## config.mk

```make
export PLATFORM = ihp-sg13g2
export DESIGN_NAME = shift_op_sequencer
export DESIGN_NICKNAME = d
export VERILOG_FILES = /design/src/rtl/shift_op_sequencer.sv
export SDC_FILE = /design/constraint.sdc
export NUM_CORES = 1
export LEC_CHECK = 0
export ABC_AREA = 1
export BUFFER_PORTS_ARGS = -buffer_cell sg13g2_buf_1
export CAP_MARGIN = 0
export CORE_MARGIN = 20
export CORE_UTILIZATION = 52
export DETAILED_ROUTE_END_ITERATION = 10
export PLACE_DENSITY = 0.85
export SYNTH_ARGS = -nofsm -noshare
export SYNTH_HDL_FRONTEND = slang
export SYNTH_SLANG_ARGS = --single-unit
```

## constraint.sdc

```tcl
create_clock -name clk -period 2.28 [get_ports clk]
set_input_delay 0.342 -clock clk [delete_from_list [all_inputs] [get_ports clk]]
set_output_delay 0.342 -clock clk [all_outputs]
set_load 0.1 [all_outputs]
```

## src/rtl/shift_op_sequencer.sv

```systemverilog
// rtl/shift_op_sequencer.sv - hardwired fetch/execute sequencer for reg-reg shift/rotate instructions
// Optional feature: define SHSEQ_ROTATE_EN to decode ROR/ROL; otherwise they are illegal.
module shift_op_sequencer #(
    parameter int NUM_REGS   = 16,
    parameter int REG_ADDR_W = 4,
    parameter int IR_W       = 32
) (
    input  logic                clk,
    input  logic                clr,
    input  logic                start,
    input  logic                mem_ack,
    input  logic [IR_W-1:0]     ir,
    output logic [NUM_REGS-1:0] Rout,
    output logic [NUM_REGS-1:0] Rin,
    output logic                PCout,
    output logic                PCin,
    output logic                IncPC,
    output logic                MARin,
    output logic                MDRin,
    output logic                MDRout,
    output logic                IRin,
    output logic                Yin,
    output logic                Zin,
    output logic                Zlowout,
    output logic                Read,
    output logic [2:0]          alu_op,
    output logic                busy,
    output logic                done,
    output logic                illegal
);

    localparam int OPC_W   = 5;
    localparam int OPC_LSB = IR_W - OPC_W;
    localparam int RA_LSB  = OPC_LSB - REG_ADDR_W;
    localparam int RB_LSB  = RA_LSB - REG_ADDR_W;
    localparam int RC_LSB  = RB_LSB - REG_ADDR_W;

    localparam logic [REG_ADDR_W:0]   REG_LIMIT = (REG_ADDR_W + 1)'(NUM_REGS);
    localparam logic [NUM_REGS-1:0]   ONE_HOT0  = {{(NUM_REGS-1){1'b0}}, 1'b1};

    typedef enum logic [2:0] {
        S_IDLE, S_T0, S_T1, S_T1W, S_T2, S_T3, S_T4, S_T5
    } state_t;

    state_t                state_q, state_d;
    logic [OPC_W-1:0]      opc_q;
    logic [REG_ADDR_W-1:0] ra_q, rb_q, rc_q;

    logic       opc_ok;
    logic       legal;
    logic [2:0] alu_dec;

    // Bits below the rc field carry no meaning for this instruction class.
    logic unused_ir;
    assign unused_ir = ^ir[RC_LSB-1:0];

    always_ff @(posedge clk or negedge clr) begin
        if (!clr) begin
            state_q <= S_IDLE;
            opc_q   <= '0;
            ra_q    <= '0;
            rb_q    <= '0;
            rc_q    <= '0;
        end else begin
            state_q <= state_d;
            if (state_q == S_T2) begin
                opc_q <= ir[OPC_LSB +: OPC_W];
                ra_q  <= ir[RA_LSB +: REG_ADDR_W];
                rb_q  <= ir[RB_LSB +: REG_ADDR_W];
                rc_q  <= ir[RC_LSB +: REG_ADDR_W];
            end
        end
    end

    always_comb begin
        opc_ok  = 1'b1;
        alu_dec = 3'b000;
        case (opc_q)
            5'b00101: alu_dec = 3'b001;
            5'b00110: alu_dec = 3'b010;
            5'b00111: alu_dec = 3'b011;
`ifdef SHSEQ_ROTATE_EN
            5'b01000: alu_dec = 3'b100;
            5'b01001: alu_dec = 3'b101;
`endif
            default:  opc_ok  = 1'b0;
        endcase
        legal = opc_ok
              && ({1'b0, ra_q} < REG_LIMIT)
              && ({1'b0, rb_q} < REG_LIMIT)
              && ({1'b0, rc_q} < REG_LIMIT);
    end

    // Moore decode: every strobe is a function of state_q and the latched fields only.
    always_comb begin
        state_d = state_q;
        Rout    = '0;
        Rin     = '0;
        PCout   = 1'b0;
        PCin    = 1'b0;
        IncPC   = 1'b0;
        MARin   = 1'b0;
        MDRin   = 1'b0;
        MDRout  = 1'b0;
        IRin    = 1'b0;
        Yin     = 1'b0;
        Zin     = 1'b0;
        Zlowout = 1'b0;
        Read    = 1'b0;
        alu_op  = 3'b000;
        busy    = (state_q != S_IDLE);
        done    = 1'b0;
        illegal = 1'b0;
        case (state_q)
            S_IDLE: if (start) state_d = S_T0;
            S_T0: begin
                PCout   = 1'b1;
                MARin   = 1'b1;
                IncPC   = 1'b1;
                Zin     = 1'b1;
                state_d = S_T1;
            end
            S_T1: begin
                Zlowout = 1'b1;
                PCin    = 1'b1;
                Read    = 1'b1;
                MDRin   = 1'b1;
                state_d = mem_ack ? S_T2 : S_T1W;
            end
            S_T1W: begin
                Read  = 1'b1;
                MDRin = 1'b1;
                if (mem_ack) state_d = S_T2;
            end
            S_T2: begin
                MDRout  = 1'b1;
                IRin    = 1'b1;
                state_d = S_T3;
            end
            S_T3: begin
                if (legal) begin
                    Rout    = ONE_HOT0 << rb_q;
                    Yin     = 1'b1;
                    state_d = S_T4;
                end else begin
                    illegal = 1'b1;
                    state_d = S_IDLE;
                end
            end
            S_T4: begin
                Rout    = ONE_HOT0 << rc_q;
                Zin     = 1'b1;
                alu_op  = alu_dec;
                state_d = S_T5;
            end
            S_T5: begin
                Zlowout = 1'b1;
                Rin     = ONE_HOT0 << ra_q;
                done    = 1'b1;
                state_d = S_IDLE;
            end
            default: state_d = S_IDLE;
        endcase
    end

endmodule

```

==> flow_summary_export.csv, run 1 <==
group,metric,value,unit
global_routing,antenna_found_initial,0,
timing,clock.fmax,557,MHz
floorplanning,tap-cell-count,0,
synthesis,synthDistinctLibCells,25,
drt,routed_length_per_instance,20.7,µm
timing,setup_ws,0.486,ns
pwr,seqPwrFrac,40.3,%
clock_network,clkTransAtPathRegs,0.04,ns
clock_network,postCtsHoldBufs,0,
critical_path,endpoint_kind,"output pin",
critical_path,crit_start,"state_q[0]",
floorplanning,initial_core_util,55.8,%
critical_path,crit_path_leading_delay_family,"buffers and inverters",
clock_network,number_of_clock_buffers_inserted_by_tritoncts,5,
floorplanning,design.die.area,12700,µm²
placement,finalWeightedCongestion,0.515,
global_routing,grt.total_usage,6.72,%
pwr,power_switching,0.000963,W
min_path,min_from,"ra_q[1]",
clock_network,clock_latency,0.19,ns
synthesis,avgSynthCellArea,13.0,µm²
floorplanning,die_width,112,µm
pwr,static-leakage-power,110,nW
drt,wl_metal2,3.51,mm
critical_path,setup.reg_to_reg.worst_slack,1.14,ns
placement,dpl.hpwl,5.09,mm
drt,route.antenna.remaining_nets,0,
floorplanning,io_pins,85,
critical_path,cp_num_buf_inv,3,
pwr,share_comb_of_total_power,51.8,%
pwr,power_switching_share,48.6,%
placement,place.port_buffers,68,
drt,totalWireLength,5.97,mm
clock_network,cts_resized,0,
min_path,hold_class,"reg2reg",
drt,dr_total_vias,1567,
drt,metal4WireLength,85,µm
drt,detail_route.vias_per_cell,5.44,
global_routing,global_route.overflow_total,0,
synthesis,yosys_register_bits,20,
critical_path,critPathMaxStageDelay,0.35,ns
drt,dr.first_iter.drc_count,65,
timing,worst_slew_pin_slew,0.432,ns
cells_and_area,design.final.nets,326,
floorplanning,placeableCoreArea,4900,µm²
pwr,clock_power_share,7.9,%
cells_and_area,final_core_utilization,67.6,%
run,maxCapViolations,0,
critical_path,worstPathMaxFanout,8,
timing,slew_headroom,82.8,%
timing,finalCritPeriodShare,78.7,%
timing,hold_slack,0.307,ns
pwr,power.density_cell_area,599,nW/µm²
cells_and_area,antennaDiodeCount,0,
critical_path,worstPathRequired,1.94,ns
timing,final_period_minus_worst_setup_slack,1.79,ns
critical_path,cp_common_cell,"sg13g2_buf_1",
global_routing,grt_max_degree,9,
clock_network,cts-root-to-sink-buffers,2,
synthesis,syn_nets,247,
placement,dpl_worst_slack,0.694,ns
global_routing,first_global_vias,1532,
drt,remaining_drc_errors,0,
timing,clock-skew-final,0.00609,ns
clock_network,clock_tree_root_driver_cell,"sg13g2_buf_4",
cells_and_area,area_delta_synth_final,21.1,%
clock_network,setup_buffers_after_cts,0,
clock_network,cts_max_level,2,
timing,grt_setup_unrepaired,"false",
synthesis,ys.warnings.count,1,
critical_path,cp_max_delay_cell,"sg13g2_buf_1",
timing,hold_violations,0,
run_status,run_status,"finished, final reports clean",
floorplanning,die_h,112,µm
critical_path,worstSetupStartpointType,"register",
drt,routed-wl-metal3,2.38,mm
timing,final_max_slew_viol_count,0,
pwr,intPower,0.00102,W
cells_and_area,drive_above_1_share,8.33,%
clock_network,cts_tree,"built",
synthesis,synth-seq-area-share,35.9,%
critical_path,endpoint_arrival_time_on_the_critical_path,1.45,ns
pwr,totalPowerFinal,0.00198,W
floorplanning,rows,18,
critical_path,worst-setup-path-type,"reg2out",
timing,setup_viol_count_final,0,
drt,drt-pass1-iter-count,4,
clock_network,cts_sinks,20,
synthesis,netlist_instances,211,
global_routing,grt_first_pass_wirelength,9.43,mm
timing,setup_total_negative_slack,0,ns
pwr,vdd.ir_drop.worst,9.23,mV
critical_path,path_cells,"inv_8 -> nor3_2 -> buf_1 -> nand3_1 -> nand2_1 -> buf_1",
timing,drv_fanout,0,
critical_path,worstReg2RegStart,"state_q[0]",
synthesis,cell_area_after_synthesis,2730,µm²
metal layers:
metal   vias up  part of all wire, %  global-route usage, %
Metal1      882                    -                      -
Metal2      665                   59                   18.9
Metal3       20                   40                   9.29
Metal4        0                  1.4                      0
Metal5        -                    0                      0
power groups by stage:
stage               logic [W]  clock network [W]  registers, W
global placement      0.00101                  0      0.000799
detailed placement    0.00103                  0      0.000803
global route          0.00111           0.000169      0.000816
floorplan            0.000893                  0      0.000774
finish                0.00103           0.000157      0.000798
CTS                   0.00103           0.000157      0.000799
worst paths after layout:
path	endpoint	cells past startpoint
max	Rout[13]	6
min	ra_q[1]	2
max reg2reg	rc_q[3]	5
min reg2reg	ra_q[1]	2
max in group asynchronous	rb_q[3]	2
min in group asynchronous	opc_q[1]	1
cell type report:
type,instances,area [µm²]
fillers,281,1590
multi-input cells,153,1470
flip-flops and latches,20,980
repair buffers,89,646
inverters,20,136
clock buffers,5,72.6
tie cells,1,7.26
kinds of logic (layout without fill, tap and decap cells):
family,after synthesis,count (layout),share of synthesized area [%]
buffers and inverters,37,114,11.0
AO/OA/AOI/OAI,18,18,6.18
flip-flops,20,20,35.9
AND/OR/NAND/NOR,130,130,43.4
multiplexers,5,5,3.32
other,1,1,0.266
worst reg2reg max path: cells and delay by family, from the launching register on:
family	cells	stage delay [ns]
mux	1	0.18
flops	1	0.30
simple gates	2	0.18
buf+inv	2	0.36
metrics by stage:
step | instance area [µm²] | cells
after global routing | 3310 | 288
after floorplan | 2750 | 211
after global placement | 3240 | 283
after detailed placement | 3240 | 283
after CTS | 3310 | 288
final | 3310 | 288
placed cells by master, fill, tap and decap left out:
cell	synthesis	final
sg13g2_buf_1	11	89
sg13g2_nand2_1	37	37
sg13g2_nand3_1	22	22
sg13g2_nor2_1	20	20
sg13g2_dfrbpq_1	20	20
sg13g2_nor4_1	21	19
sg13g2_inv_1	17	17
sg13g2_nor3_1	15	15
sg13g2_a21oi_1	14	14
sg13g2_nor4_2	3	5
sg13g2_mux2_1	5	5
sg13g2_buf_4	0	5
sg13g2_nor2_2	3	3
sg13g2_nand2_2	3	3
sg13g2_o21ai_1	3	3
sg13g2_inv_8	2	2
sg13g2_nor3_2	2	2
sg13g2_a21oi_2	1	1
sg13g2_inv_2	1	1
sg13g2_nand2b_2	1	1
sg13g2_nor2b_2	1	1
sg13g2_or2_1	1	1
sg13g2_nor2b_1	1	1
sg13g2_tielo	1	1
synthesized netlist by cell type:
| cell type | n | area, µm² |
|---|---|---|
| sg13g2_inv_2 | 1 | 7.26 |
| sg13g2_buf_8 | 2 | 47.2 |
| sg13g2_nor2_1 | 20 | 145 |
| sg13g2_nand2b_2 | 1 | 14.5 |
| sg13g2_buf_2 | 4 | 36.3 |
| sg13g2_nor2b_1 | 1 | 9.07 |
| sg13g2_nand2_1 | 37 | 269 |
| sg13g2_nor4_2 | 3 | 65.3 |
| sg13g2_mux2_1 | 5 | 90.7 |
| sg13g2_dfrbpq_1 | 20 | 980 |
| sg13g2_nor3_2 | 2 | 32.7 |
| sg13g2_a21oi_2 | 1 | 14.5 |
| sg13g2_nand3_1 | 22 | 200 |
| sg13g2_inv_1 | 17 | 92.5 |
| sg13g2_tielo | 1 | 7.26 |
| sg13g2_nor3_1 | 15 | 136 |
| sg13g2_buf_1 | 11 | 79.8 |
| sg13g2_nor2_2 | 3 | 32.7 |
| sg13g2_nor2b_2 | 1 | 12.7 |
| sg13g2_o21ai_1 | 3 | 27.2 |
| sg13g2_or2_1 | 1 | 9.07 |
| sg13g2_a21oi_1 | 14 | 127 |
| sg13g2_nand2_2 | 3 | 32.7 |
| sg13g2_inv_8 | 2 | 36.3 |
| sg13g2_nor4_1 | 21 | 229 |
registers in the layout, summed over array words and instances, names as in the netlist:
name,count
opc_q,5
ra_q,4
rb_q,4
rc_q,4
state_q,3
Note: power is estimated with default switching activity, not from simulation.
==> run 2: changes to the inputs <==
--- a/config.mk
+++ b/config.mk
@@ -9,9 +9,9 @@
 export BUFFER_PORTS_ARGS = -buffer_cell sg13g2_buf_1
 export CAP_MARGIN = 0
 export CORE_MARGIN = 20
-export CORE_UTILIZATION = 52
+export CORE_UTILIZATION = 48
 export DETAILED_ROUTE_END_ITERATION = 10
-export PLACE_DENSITY = 0.85
+export PLACE_DENSITY = 0.79
 export SYNTH_ARGS = -nofsm -noshare
 export SYNTH_HDL_FRONTEND = slang
 export SYNTH_SLANG_ARGS = --single-unit
==> constraint.sdc (replaced) <==
create_clock -name clk -period 1.7 [get_ports clk]
set_input_delay 0.255 -clock clk [delete_from_list [all_inputs] [get_ports clk]]
set_output_delay 0.255 -clock clk [all_outputs]
set_load 0.1 [all_outputs]
==> flow_summary_export.csv, run 2 (same netlist as run 1, synthesis figures left out) <==
group,metric,value,unit
placement,place.detailed.instances,283,
floorplanning,io_pins,85,
timing,setup_viol_count_final,0,
clock_network,clkTransAtPathRegs,0.05,ns
timing,hold_slack,0.233,ns
placement,dpl.hpwl,5.65,mm
clock_network,clock_tree_root_driver_cell,"sg13g2_buf_4",
clock_network,cts_max_level,2,
floorplanning,die_h,115,µm
clock_network,cts_resized,0,
timing,setup_ws,0.157,ns
pwr,share_comb_of_total_power,52.7,%
timing,final_max_slew_viol_count,0,
cells_and_area,multi_input_combinational_cell_area,1590,µm²
timing,slew_headroom,82.7,%
floorplanning,die_width,115,µm
cells_and_area,final-seq-area,982,µm²
global_routing,grt_first_pass_wirelength,10.5,mm
pwr,vdd.ir_drop.worst,9.01,mV
timing,clock.fmax,648,MHz
run_status,run_status,"finished, final reports clean",
min_path,hold_class,"in2reg",
drt,detail_route.vias_per_cell,5.56,
pwr,seqPwrFrac,38.8,%
timing,grt_setup_unrepaired,"false",
timing,final_period_minus_worst_setup_slack,1.54,ns
floorplanning,design.die.area,13300,µm²
drt,remaining_drc_errors,0,
pwr,static-leakage-power,130,nW
pwr,power_switching,0.00136,W
cells_and_area,layout_common_cells,"sg13g2_buf_1 (57), sg13g2_nand2_1 (37), sg13g2_buf_2 (25), sg13g2_nand3_1 (22), sg13g2_nor2_1 (20)",
clock_network,cts_tree,"built",
clock_network,clock_latency,0.19,ns
clock_network,postCtsHoldBufs,0,
pwr,power_switching_share,49.2,%
cells_and_area,finish.cell_count_without_fillers,291,
cells_and_area,antennaDiodeCount,0,
clock_network,number_of_clock_buffers_inserted_by_tritoncts,5,
clock_network,cts_sinks,20,
drt,dr.first_iter.drc_count,96,
clock_network,cts-root-to-sink-buffers,2,
global_routing,antenna_found_initial,0,
global_routing,grt_max_degree,9,
global_routing,grt.total_usage,6.91,%
cells_and_area,design.final.nets,326,
pwr,power.density_cell_area,775,nW/µm²
pwr,clock_power_share,8.5,%
placement,finalWeightedCongestion,0.545,
critical_path,worst-setup-path-type,"reg2out",
timing,drv_fanout,0,
critical_path,worstPathRequired,1.44,ns
cells_and_area,flip_flop_count_of_the_largest_register_after_layout,5,
global_routing,first_global_vias,1581,
timing,finalCritPeriodShare,90.7,%
drt,drt-pass1-iter-count,4,
global_routing,global_route.overflow_total,0,
critical_path,endpoint_arrival_time_on_the_critical_path,1.29,ns
cells_and_area,top_register,"opc_q",
drt,routed_length_per_instance,22.5,µm
pwr,intPower,0.00140,W
placement,place.port_buffers,68,
floorplanning,tap-cell-count,0,
cells_and_area,area_delta_synth_final,30.7,%
cells_and_area,drive_above_1_share,24.4,%
floorplanning,initial_core_util,50.8,%
cells_and_area,nFillCells,295,
timing,clock-skew-final,0.00471,ns
run,maxCapViolations,0,
drt,dr_total_vias,1618,
placement,dpl_worst_slack,0.356,ns
critical_path,worstSetupStartpointType,"register",
timing,worst_slew_pin_slew,0.433,ns
floorplanning,rows,19,
drt,route.antenna.remaining_nets,0,
floorplanning,placeableCoreArea,5380,µm²
critical_path,endpoint_kind,"output pin",
critical_path,worstPathMaxFanout,8,
drt,totalWireLength,6.55,mm
cells_and_area,final_common_cell,"sg13g2_buf_1",
clock_network,setup_buffers_after_cts,0,
timing,hold_violations,0,
## run 2: stage by stage
| stage | power [W] | setup TNS [ns] | area (µm²) | util [%] |
|---|---|---|---|---|
| 5_1_grt | 0.00292 | 0 | 3570 | 66.4 |
| 2_1_floorplan | 0.00228 | -7.63 | 2880 | - |
| 3_5_place_dp | 0.00254 | 0 | 3480 | 64.6 |
| 3_3_place_gp | 0.00249 | 0 | 3480 | 64.6 |
| 4_1_cts | 0.00278 | 0 | 3570 | 66.4 |
| 6_report | 0.00277 | 0 | 3570 | 66.4 |
## run 2: layout make-up
| class | count | share of cell area, % |
|---|---|---|
| Timing Repair Buffer | 89 | 21.4 |
| Multi-Input combinational cell | 153 | 44.5 |
| Inverter | 20 | 3.81 |
| Tie cell | 1 | 0.203 |
| Sequential cell | 20 | 27.5 |
| Clock buffer | 8 | 2.64 |
## run 2: per-layer routing
| metal | vias up | part of all wire [%] | track usage, % | routed length, µm |
|---|---|---|---|---|
| Metal1 | 894 | - | - | - |
| Metal3 | 27 | 38 | 8.77 | 2520 |
| Metal2 | 697 | 59 | 20.5 | 3890 |
| Metal5 | - | 0 | 0 | 0 |
| Metal4 | 0 | 2.1 | 0 | 140 |
## run 2: final timing paths
check / startpoint / endpoint / slack [ns] / depth (start not counted)
min in group asynchronous: clr / rb_q[2] / 0.38 / 1
min reg2reg: ra_q[0] / ra_q[0] / 0.31 / 2
max: state_q[0] / Rin[4] / 0.16 / 5
max in group asynchronous: clr / opc_q[0] / 1.04 / 2
max reg2reg: state_q[2] / rb_q[2] / 0.48 / 7
min: ir[17] / rc_q[2] / 0.23 / 3
## run 2: power groups by stage
stage	clock, W	sequential [W]	combinational (W)
2_1_floorplan	0	0.00104	0.00124
6_report	0.000236	0.00107	0.00146
5_1_grt	0.000255	0.00110	0.00157
3_5_place_dp	0	0.00108	0.00146
4_1_cts	0.000238	0.00108	0.00146
3_3_place_gp	0	0.00107	0.00142
## run 2: worst max-delay path, stage by stage (launching register included)
cell	delay [ns]
sg13g2_dfrbpq_2	0.25
sg13g2_inv_8	0.04
sg13g2_nor3_2	0.18
sg13g2_nand2b_2	0.22
sg13g2_nor4_2	0.15
sg13g2_buf_2	0.26
